### src/rtl/regfile_alu.sv
// regfile_alu: 2**WIDTH_SEG x WIDTH_WORD register file (two write, two read ports) feeding a combinational ALU.
// Optional macro REGFILE_BYPASS_EN forwards same-cycle write data to matching read ports.
module regfile_alu #(
    parameter int WIDTH_WORD = 8,
    parameter int WIDTH_SEG  = 4
) (
    input  logic                  clk,
    input  logic                  rst_n,
    input  logic                  write0,
    input  logic                  write1,
    input  logic [WIDTH_SEG-1:0]  srcreg0,
    input  logic [WIDTH_SEG-1:0]  srcreg1,
    input  logic [WIDTH_WORD-1:0] srcval0,
    input  logic [WIDTH_WORD-1:0] srcval1,
    input  logic [WIDTH_SEG-1:0]  dstreg0,
    input  logic [WIDTH_SEG-1:0]  dstreg1,
    output logic [WIDTH_WORD-1:0] dstval0,
    output logic [WIDTH_WORD-1:0] dstval1,
    input  logic [2:0]            alu_op,
    output logic [WIDTH_WORD-1:0] retval,
    output logic                  carry
);

    localparam int NUM_REGS = 2**WIDTH_SEG;

    localparam logic [2:0] OP_ADD  = 3'b000;
    localparam logic [2:0] OP_SUB  = 3'b001;
    localparam logic [2:0] OP_AND  = 3'b010;
    localparam logic [2:0] OP_OR   = 3'b011;
    localparam logic [2:0] OP_NOT  = 3'b100;
    localparam logic [2:0] OP_EQ   = 3'b101;
    localparam logic [2:0] OP_LT   = 3'b110;
    localparam logic [2:0] OP_PASS = 3'b111;

    logic [WIDTH_WORD-1:0] r_regs [NUM_REGS];

    logic [WIDTH_WORD-1:0] w_rd0;
    logic [WIDTH_WORD-1:0] w_rd1;
    logic [WIDTH_WORD:0]   w_sum;
    logic [WIDTH_WORD:0]   w_diff;
    logic [WIDTH_WORD-1:0] w_ret;
    logic                  w_carry;

    // Port 1 is assigned last so it wins when both ports hit the same register.
    always_ff @(posedge clk or negedge rst_n) begin
        if (!rst_n) begin
            for (int i = 0; i < NUM_REGS; i++) begin
                r_regs[i] <= '0;
            end
        end else begin
            if (write0) r_regs[srcreg0] <= srcval0;
            if (write1) r_regs[srcreg1] <= srcval1;
        end
    end

    always_comb begin
        w_rd0 = r_regs[dstreg0];
        w_rd1 = r_regs[dstreg1];
`ifdef REGFILE_BYPASS_EN
        // Forwarding is suppressed in reset so reads stay at zero while writes are ignored.
        if (rst_n) begin
            if (write0 && (srcreg0 == dstreg0)) w_rd0 = srcval0;
            if (write1 && (srcreg1 == dstreg0)) w_rd0 = srcval1;
            if (write0 && (srcreg0 == dstreg1)) w_rd1 = srcval0;
            if (write1 && (srcreg1 == dstreg1)) w_rd1 = srcval1;
        end
`endif
    end

    assign dstval0 = w_rd0;
    assign dstval1 = w_rd1;

    assign w_sum  = {1'b0, w_rd0} + {1'b0, w_rd1};
    assign w_diff = {1'b0, w_rd0} - {1'b0, w_rd1};

    // The extra top bit of the subtraction is the borrow (set exactly when A < B).
    always_comb begin
        w_ret   = '0;
        w_carry = 1'b0;
        case (alu_op)
            OP_ADD: begin
                w_ret   = w_sum[WIDTH_WORD-1:0];
                w_carry = w_sum[WIDTH_WORD];
            end
            OP_SUB: begin
                w_ret   = w_diff[WIDTH_WORD-1:0];
                w_carry = w_diff[WIDTH_WORD];
            end
            OP_AND:  w_ret = w_rd0 & w_rd1;
            OP_OR:   w_ret = w_rd0 | w_rd1;
            OP_NOT:  w_ret = ~w_rd0;
            OP_EQ:   w_ret = {{(WIDTH_WORD-1){1'b0}}, (w_rd0 == w_rd1)};
            OP_LT:   w_ret = {{(WIDTH_WORD-1){1'b0}}, (w_rd0 < w_rd1)};
            OP_PASS: w_ret = w_rd0;
            default: w_ret = w_rd0;
        endcase
    end

    assign retval = w_ret;
    assign carry  = w_carry;

endmodule

### config.mk
export PLATFORM = asap7
export DESIGN_NAME = regfile_alu
export DESIGN_NICKNAME = d
export VERILOG_FILES = /design/src/rtl/regfile_alu.sv
export SDC_FILE = /design/constraint.sdc
export NUM_CORES = 1
export LEC_CHECK = 0
export BUFFER_PORTS_ARGS = -buffer_cell BUFx2_ASAP7_75t_R
export CAP_MARGIN = 25
export CORE_ASPECT_RATIO = 1.25
export CORE_MARGIN = 1
export CORE_UTILIZATION = 43
export CORNER = TC
export CTS_BUF_LIST = BUFx8_ASAP7_75t_R
export DETAILED_ROUTE_END_ITERATION = 7
export SLEW_MARGIN = 20
export SYNTH_ARGS = -nofsm -noshare
export SYNTH_HDL_FRONTEND = slang
export SYNTH_SLANG_ARGS = --single-unit
### constraint.sdc
# times in ps, capacitances in fF
create_clock -name clk -period 480 [get_ports clk]
set_clock_uncertainty 20 [all_clocks]
set_input_delay 24 -clock clk [delete_from_list [all_inputs] [get_ports clk]]
set_output_delay 24 -clock clk [all_outputs]
set_load 3 [all_outputs]
==> flow_summary.toml, run 1 <==
[power]
p_per_area_nw_per_um2 = 7910
power_mw = 1.47
clkPwrFrac_pct = 17.8
p_seq_share_pct = 33.1
leakage_nw = 129
comb_power_share_pct = 49.2
intPower_mw = 0.958
switchingPower_mw = 0.513
p_sw_share_pct = 34.9
ir_drop_mv = 2.39

[die]
die_w_um = 19.4
rows = 80
dieArea_um2 = 459
ios = 64
coreArea_um2 = 374
initial_core_util_pct = 43.3
die_y_um = 23.7

[drt]
drt-total-wl_mm = 4.96
drtPass1Iterations = 5
viasPerCell = 8.08
drc = 0
drt_iter0_markers = 491
antenna_left = 0
vias = 13940
wire_per_inst_um = 2.88

[finish]
instances_no_fill = 1726
final_cell_mix = "NAND2x1 (174), OA211x2 (155), OA21x2 (141), INVx1 (136), BUFx3 (132)"
areaGrowthSynthToFinish_pct = 14.7
drive_gt1_share_pct = 43.9
antennaDiodeCount = 0
final_common_cell = "NAND2x1"
regMostFlops = "r_regs"
largest_reg_flops = 128
final_area_um2 = 186
nets = 1596
reg.largest.list = "r_regs: 128 flops"

[synthesis]
yosysWarnings = 1
synthTopCellsByArea = "DFFASRHQNx1 (30%), OA211x2 (11%), NAND2x1 (9.4%)"
synth_top_cell_by_area = "DFFASRHQNx1"
netlist_instances = 1309
synth_top_area_share_pct = 29.9
ys_types = 46
synth-seq-cells = 128
syn-cell-area_um2 = 162
synth_seq_area_share_pct = 29.9
avgSynthCellArea_um2 = 0.124

[setup_path]
r2r_slack_ps = 262
worstRegToRegCells = 5
worst-setup-path-type = "flip-flop to output pin"
cp.required_ps = 436
startpoint = "r_regs[113]"
cp-endpoint = "retval[6]"
cp_max_fo = 3
endpoint_kind = "output pin"
r2r-end = "r_regs[113]"
r2r-start = "r_regs[113]"
startpoint_type = "flip-flop"
worstPathArrival_ps = 514

[sta]
hold_viol_final = 0
finalCritPeriodShare_pct = 116
worst_pin_slew_ps = 232
finalSetupViolations = 8
period_needed_ps = 558
fmaxAchievable_ghz = 1.79
setup_ws_ps = -77.8
rsz0062_at_grt = "yes"
slew_violations = 0
slew_headroom_pct = 27.4

[cts]
worstSkewPairLatency_ps = 63
htreeDepth = 4
path_clk_slew_ps = 16
clock-root-buffer = "BUFx8"
clockBufferDepth = 2
numClockSinks = 128
cts_tree = "built"
cts_buffers = 17

[placement]
dp_cells = 1673
placed_cell_area_um2 = 180
portBuffers = 63
dp_hpwl_mm = 3.65
dp_slack_ps = -37.0
gp_congestion = 0.637

[global_routing]
first_global_vias = 11754
grt_max_degree = 62
globalRoute.totalOverflow = 0
grt_use_total_pct = 13.0
grt_pass1_wl_mm = 7.13

[run_status]
violations = "setup timing"
run_status = "finished with violations"

[run]
drv_cap = 0

[worst_hold_path]
hold_path.class = "input port to asynchronous set/reset pin"
-- repair_timing --
| action | in CTS | in global routing |
|---|---|---|
| setup buffers | 6 | 7 |
| endpoints found under the hold margin | 164 | 0 |
| hold buffers | 12 | 0 |
| cloned | 0 | 0 |
| endpoints found under the setup margin | 9 | 9 |
| pin swaps | 29 | 29 |
-- cells by family (layout without fill, tap and decap cells) --
group / Yosys count / count (layout) / synth area share [%]
xor gates and xnor gates: 15 / 15 / 1.52
adders and majority gates: 18 / 18 / 1.55
and+or+nand+nor: 425 / 425 / 23.6
buffers and inverters: 253 / 383 / 9.62
AOI/OAI and AO/OA: 469 / 469 / 33.8
other: 1 / 128 / 0.0270
DFF: 128 / 128 / 29.9
-- power by group through the flow --
stage | Sequential, mW | Combinational, mW | Clock (mW)
after CTS | 0.486 | 0.714 | 0.263
after floorplan | 0.469 | 0.560 | 0
after detailed placement | 0.491 | 0.700 | 0
after global routing | 0.491 | 0.750 | 0.275
final | 0.487 | 0.724 | 0.261
after global placement | 0.492 | 0.696 | 0
-- Yosys cell counts, drive strengths merged --
| library cell | instances |
|---|---|
| BUF | 113 |
| OR4 | 5 |
| AND3 | 22 |
| AO22 | 17 |
| AOI21 | 1 |
| FA | 2 |
| OAI21 | 2 |
| OAI22 | 2 |
| NAND3 | 4 |
| XNOR2 | 13 |
| OR2 | 23 |
| OA211 | 155 |
| AO21 | 50 |
| NOR3 | 4 |
| INV | 140 |
| MAJ | 16 |
| DFFASRHQN | 128 |
| AOI211 | 2 |
| AO221 | 67 |
| XOR2 | 2 |
| AO32 | 12 |
| AND4 | 7 |
| NOR2 | 76 |
| AND5 | 2 |
| OR3 | 38 |
| NAND2 | 176 |
| OA21 | 141 |
| AO211 | 5 |
| OA33 | 8 |
| OA31 | 2 |
| TIEHI | 1 |
| OA22 | 1 |
| AO222 | 4 |
| AND2 | 68 |
-- layout make-up --
cell class | count | area [um2]
Fill cell | 2101 | 188
Multi-Input combinational cell | 927 | 98.4
Sequential cell | 128 | 48.5
Timing Repair Buffer | 213 | 18.7
Inverter | 140 | 6.27
Tie cell | 128 | 5.60
Tap cell | 160 | 4.67
Clock buffer | 19 | 3.32
Clock inverter | 11 | 0.627
-- worst max-delay path, cell delays in order, from the launching register on --
cell and delay [ps]:
DFFASRHQNx1 76, NAND2x1 13, OA211x2 37, OR3x1 36, NAND3x1 25, AND2x4 26, INVx4 8, FAx1 22
INVx1 16, MAJx2 28, MAJx2 27, MAJx2 27, MAJx2 28, XNOR2x2 26, AO221x1 30, BUFx3 22
-- metal layers --
metal  part of all wire, %  routed length, um  vias up  GRT usage, %
M1                       -                  -     4997             -
M2                      33               1620     7795          28.4
M3                      55               2710     1050          29.2
M4                      10                501       94          2.15
M5                     2.5                125        4          2.92
M6                   0.060                  3        0             0
M7                       0                  0        -             0
-- worst min-delay path by stage --
stage	depth (start not counted)	slack [ps]	endpoint	from
2_1_floorplan	0	-17	r_regs[0]	rst_n
3_3_place_gp	1	28	r_regs[44]	rst_n
3_5_place_dp	1	28	r_regs[44]	rst_n
4_1_cts	5	5	r_regs[50]	rst_n
5_1_grt	5	4	r_regs[50]	rst_n
6_report	5	3	r_regs[50]	rst_n
-- per-stage QoR --
stage / TNS [ps] / hold slack (ps) / utilization (%)
after detailed placement: -186 / 27.7 / 48.0
final: -466 / 3.11 / 49.7
after global placement: -160 / 27.9 / 48.0
after CTS: -505 / 4.82 / 49.6
after floorplan: -5.82 / -17.2 / -
after global routing: -594 / 4.10 / 49.7
(Power assumes the default switching activity.)
==> run 2: changes to the inputs <==
Settings changed: ABC_AREA set to 1.
==> run 2 against run 1 <==
Effect of this change: the run still ends with setup timing unresolved; worst setup slack better by 71 ps; synthesized cell count up 3.0%; cell count down 0.93%; sequential share of layout area increased by 0.16 points; sequential cell count did not move; utilization decreased by 1.5 points; non-clock buffer count fell by 86; hold slack better by 1.8 ps; sequential power is 9.0% lower; routed wire length about the same; critical path depth up 1; critical endpoint is now retval[5]; highest routed layer is now M7.
==> flow_summary.toml, run 2 <==
[run_status]
run_status = "finished with violations"
violations = "setup timing"

[finish]
reg.largest.list = "r_regs: 128 flops"
antennaDiodeCount = 0
ff_latch_area_um2 = 48.5
drive_gt1_share_pct = 15.2
areaGrowthSynthToFinish_pct = 10.7
final_cell_mix = "INVx1 (188), AOI21x1 (171), AND3x1 (163), AO221x1 (134)"
regMostFlops = "r_regs"
fillCellCount = 2129
multi_input_area_um2 = 102
largest_reg_flops = 128
nets = 1578
final_common_cell = "INVx1"

[die]
ios = 64
initial_core_util_pct = 43.5
dieArea_um2 = 472
die_y_um = 24.0
die_w_um = 19.6
coreArea_um2 = 384
rows = 81

[setup_path]
worstPathArrival_ps = 443
startpoint_type = "input port"
worst-setup-path-type = "input port to output pin"
r2r-start = "r_regs[11]"
r2r_slack_ps = 306
cp.required_ps = 436
r2r-end = "r_regs[11]"
cp_max_fo = 67
worstRegToRegCells = 3
endpoint_kind = "output pin"

[placement]
portBuffers = 63
gp_congestion = 0.615
dp_hpwl_mm = 3.63

[sta]
worst_pin_slew_ps = 165
rsz0062_at_grt = "yes"
finalCritPeriodShare_pct = 102
whs_ps = 4.89
hold_viol_final = 0
fmaxAchievable_ghz = 2.05
slew_headroom_pct = 48.5
finalSetupViolations = 5
setup_ws_ps = -7.20
period_needed_ps = 487
slew_violations = 0

[cts]
cts_buffers = 17
worstSkewPairLatency_ps = 65
clock-root-buffer = "BUFx8"
path_clk_slew_ps = 16
htreeDepth = 4
clockBufferDepth = 2
numClockSinks = 128
cts_tree = "built"

[synthesis]
yosysWarnings = 1
synth_seq_area_share_pct = 29.1
syn-cell-area_um2 = 167
synthTopCellsByArea = "DFFASRHQNx1 (29%), AOI21x1 (12%), AO221x1 (12%)"
synth-seq-cells = 128
async_reset_ff_share_pct = 100
ys_types = 39
netlist_instances = 1348
synth_ff_type = "DFFASRHQNx1"
synth_top_area_share_pct = 29.1
avgSynthCellArea_um2 = 0.124
synth_common_cells = "INVx1 (185), AOI21x1 (171), AND3x1 (163)"
yosysMostFrequentCell = "INVx1"
synth_top_cell_by_area = "DFFASRHQNx1"

[global_routing]
globalRoute.totalOverflow = 0
first_global_vias = 11892
grt_pass1_wl_mm = 7.18
grt_use_total_pct = 12.5
grt_max_degree = 68

[drt]
viasPerCell = 8.07
antenna_left = 0
drc = 0
m4_length_um = 510
wl_m3_mm = 2.55
drt_iter0_markers = 507
drt-total-wl_mm = 4.96
m2Wirelength_mm = 1.73
drtPass1Iterations = 4
wire_per_inst_um = 2.90
vias = 13804

[power]
p_per_area_nw_per_um2 = 6770
leakage_nw = 116
power_mw = 1.25
ir_drop_mv = 2.33

[run]
drv_cap = 0

[worst_hold_path]
hold_path.class = "input port to asynchronous set/reset pin"
[run 2: cell count changes after synthesis, sizes merged, moves of 21 or more]
cell,delta
AOI21,+170
OA211,-153
BUF,-29
OR2,-21
NAND2,-35
OAI21,+80
OR3,-34
INV,+55
OA21,-132
AO221,+67
AND3,+141
NOR2,+38
AND2,-48
[run 2: timing repair]
| item | CTS | global route |
|---|---|---|
| endpoints found under the hold margin | 166 | 0 |
| pin swaps | 13 | 31 |
| hold buffers | 12 | 0 |
| setup endpoints to repair | 7 | 9 |
| setup buffers | 6 | 21 |
[run 2: kinds of logic after synthesis]
family | count (synthesis) | share of synthesized area, %
AND/OR/NAND/NOR | 455 | 24.9
other | 1 | 0.0262
XOR/XNOR | 13 | 1.26
adder cells (fa/ha/maj) | 3 | 0.323
flip-flops | 128 | 29.1
AO/OA/AOI/OAI | 469 | 34.2
buffers and inverters | 279 | 10.2
[run 2: worst max-delay path by stage]
stage	from	end	slack (ps)	cells after the start
floorplan	dstreg1[1]	retval[6]	79	17
detailed placement	dstreg0[0]	retval[6]	20	18
finish	dstreg0[0]	retval[5]	-7	16
global placement	dstreg0[0]	retval[6]	26	18
CTS	r_regs[72]	retval[6]	-4	16
global route	r_regs[113]	retval[6]	-17	14
[run 2: cell type report]
cell class / count / share of cell area (%)
Tap cell: 162 / 2.55
Clock inverter: 9 / 0.292
Tie cell: 128 / 3.03
Sequential cell: 128 / 26.2
Clock buffer: 21 / 1.99
Timing Repair Buffer: 127 / 6.05
Multi-Input combinational cell: 940 / 55.1
Inverter: 195 / 4.79
[run 2: metrics by stage]
| step | area, um2 | worst slack [ps] | cells | util, % | setup TNS [ps] |
|---|---|---|---|---|---|
| after floorplan | 173 | 78.7 | 1475 | - | 0 |
| after global placement | 177 | 26.0 | 1641 | 46.1 | 0 |
| after detailed placement | 177 | 19.9 | 1641 | 46.1 | 0 |
| after CTS | 183 | -3.81 | 1689 | 47.6 | -7.95 |
| after global routing | 185 | -17.2 | 1710 | 48.2 | -74.1 |
| final | 185 | -7.20 | 1710 | 48.2 | -18.3 |
[run 2: critical path, stage by stage]
cell,delay [ps]
BUFx2,27
BUFx24,37
NAND2x1,44
AOI21x1,20
OAI21x1,13
NAND2x1,18
NAND2x2,32
INVx1,17
NAND2x1,23
INVx1,15
AOI21x1,20
AOI21x1,13
XOR2x2,34
AOI21x1,13
NAND2x2,14
BUFx2,25
[run 2: routing by layer]
metal | GRT usage, % | up-vias | part of all wire, %
M5 | 3.21 | 7 | 3.1
M3 | 26.7 | 975 | 51
M2 | 28.1 | 7762 | 35
M6 | 0.0262 | 7 | 0.020
M4 | 2.64 | 106 | 10
M1 | - | 4947 | -
M7 | 0.271 | - | 0.26
[run 2: where the power goes]
group / total, mW / internal [mW] / switching [mW]
Combinational: 0.534 / 0.221 / 0.313
Sequential: 0.443 / 0.360 / 0.0826
Clock: 0.274 / 0.152 / 0.122
Total: 1.25 / 0.734 / 0.518
==> run 3: changes to the inputs <==
Settings changed: PLACE_DENSITY_LB_ADDON set to 0.25, REMOVE_ABC_BUFFERS set to 1.
==> run 3 against run 2 <==
Effect of this change: the flow still finishes with violations (setup timing); count of clock-buffer cells in the layout down 4; combinational power up 3%; first-iteration DRC count down 21%; hold slack worse by 0.29 ps; critical path type is now flip-flop to output pin.
==> flow_summary.toml, run 3 (synthesized netlist as in run 2, its figures left out) <==
[run_status]
run_status = "finished with violations"
violations = "setup timing"

[sta]
hold_viol_final = 0
period_needed_ps = 489
fmaxAchievable_ghz = 2.05
finalCritPeriodShare_pct = 102
worst_pin_slew_ps = 181
whs_ps = 4.60
finalSetupViolations = 2
setup_ws_ps = -8.93
slew_headroom_pct = 43.6
slew_violations = 0
finalSetupTns_ps = -17.3
rsz0062_at_grt = "yes"

[cts]
htreeDepth = 4
path_clk_slew_ps = 17
cts_buffers = 17
numClockSinks = 128
clockBufferDepth = 2
cts_tree = "built"
worstSkewPairLatency_ps = 65
clock-root-buffer = "BUFx8"

[setup_path]
r2r-end = "r_regs[112]"
cp.required_ps = 436
cp_max_fo = 4
endpoint_kind = "output pin"
worst-setup-path-type = "flip-flop to output pin"
worstPathArrival_ps = 445
worstRegToRegCells = 3
startpoint_type = "flip-flop"
r2r_slack_ps = 306
r2r-start = "r_regs[112]"

[finish]
areaGrowthSynthToFinish_pct = 11.9
nets = 1593
final_util_pct = 48.7
antennaDiodeCount = 0
fillCellCount = 2100
instances_no_fill = 1727
largest_reg_flops = 128
drive_gt1_share_pct = 16.4
final_area_um2 = 187
multi_input_area_um2 = 102
regMostFlops = "r_regs"
reg.largest.list = "r_regs: 128 flops"
ff_latch_area_um2 = 48.5
final_common_cell = "INVx1"
final_cell_mix = "INVx1 (184), AOI21x1 (171), AND3x1 (163), AO221x1 (134)"

[power]
p_per_area_nw_per_um2 = 6770
switchingPower_mw = 0.539
p_seq_share_pct = 35.2
clkPwrFrac_pct = 21.4
ir_drop_mv = 1.89
comb_power_share_pct = 43.4
power_mw = 1.27
leakage_nw = 119
p_sw_share_pct = 42.6
intPower_mw = 0.726

[drt]
drc = 0
vias = 13851
drt_iter0_markers = 402
wire_per_inst_um = 2.89
viasPerCell = 8.02
drt-total-wl_mm = 4.99
antenna_left = 0
drtPass1Iterations = 4

[die]
die_y_um = 24.0
initial_core_util_pct = 43.5
rows = 81
dieArea_um2 = 472
coreArea_um2 = 384
die_w_um = 19.6
ios = 64

[global_routing]
grt_use_total_pct = 12.7
grt_pass1_wl_mm = 7.25
grt_max_degree = 129
first_global_vias = 11995
globalRoute.totalOverflow = 0

[placement]
placed_cell_area_um2 = 177
portBuffers = 63
gp_congestion = 0.611
dp_slack_ps = 22.7
dp_cells = 1636
dp_hpwl_mm = 3.51

[worst_hold_path]
hold_path.class = "input port to asynchronous set/reset pin"

[run]
drv_cap = 0
## run 3: changes by cell type in the layout (fill, tap and decap cells not counted), moves of 2 or more
cell | previous run | this run
INVx4 | 3 | 8
BUFx6f | 8 | 11
INVx1 | 188 | 184
BUFx10 | 1 | 3
BUFx2 | 66 | 64
BUFx8 | 22 | 17
BUFx3 | 49 | 61
INVx5 | 0 | 3
## run 3: worst max-delay path, cell delays in order, from the launching register on
cell and delay, ps:
DFFASRHQNx1 69, BUFx3 26, AOI21x1 11, AOI21x1 17
OAI21x1 15, NAND2x1 19, NAND2x2 19, NAND2x2 22
INVx2 12, FAx1 30, AOI21x1 21, OAI21x1 20
OAI21x1 17, INVx1 14, NAND2x1 10, NAND2x1 17
NAND3x1 12, BUFx3 22
## run 3: worst max path at each step
| stage | start | to | slack (ps) | cells past startpoint |
|---|---|---|---|---|
| 6_report | r_regs[120] | retval[6] | -9 | 17 |
| 5_1_grt | r_regs[96] | retval[6] | -25 | 15 |
| 4_1_cts | r_regs[120] | retval[6] | -6 | 16 |
| 3_5_place_dp | dstreg0[0] | retval[6] | 23 | 18 |
| 3_3_place_gp | dstreg0[0] | retval[6] | 26 | 18 |
| 2_1_floorplan | dstreg1[0] | retval[6] | 53 | 14 |
## run 3: power groups by stage
stage	combinational [mW]	sequential (mW)	clock (mW)
2_1_floorplan	0.398	0.428	0
3_3_place_gp	0.499	0.451	0
3_5_place_dp	0.503	0.451	0
4_1_cts	0.515	0.445	0.272
5_1_grt	0.573	0.448	0.282
6_report	0.549	0.445	0.271
## run 3: metal layers
layer / GRT usage [%] / part of all wire, % / wire (um)
M6: 0 / 0 / 0
M4: 2.36 / 10 / 517
M3: 28.5 / 54 / 2700
M2: 27.1 / 32 / 1620
M5: 3.18 / 3.0 / 152
M7: 0 / 0.020 / 1
## run 3: what timing repair did
item / CTS / global route
pin swaps: 13 / 47
endpoints found under the hold margin: 255 / 17
gates cloned: 0 / 0
setup endpoints to repair: 6 / 9
hold buffers: 10 / 1
gates resized for setup: 4 / 15
setup buffers: 11 / 36
## run 3: final cells by class
| class | instances | area share, % |
|---|---|---|
| clock buffer | 17 | 1.59 |
| clock inverter | 15 | 0.640 |
| inverter | 195 | 4.77 |
| multi-input combinational | 940 | 54.4 |
| sequential | 128 | 26.0 |
| tap | 162 | 2.53 |
| tie | 128 | 3.00 |
| timing repair buffer | 142 | 7.06 |
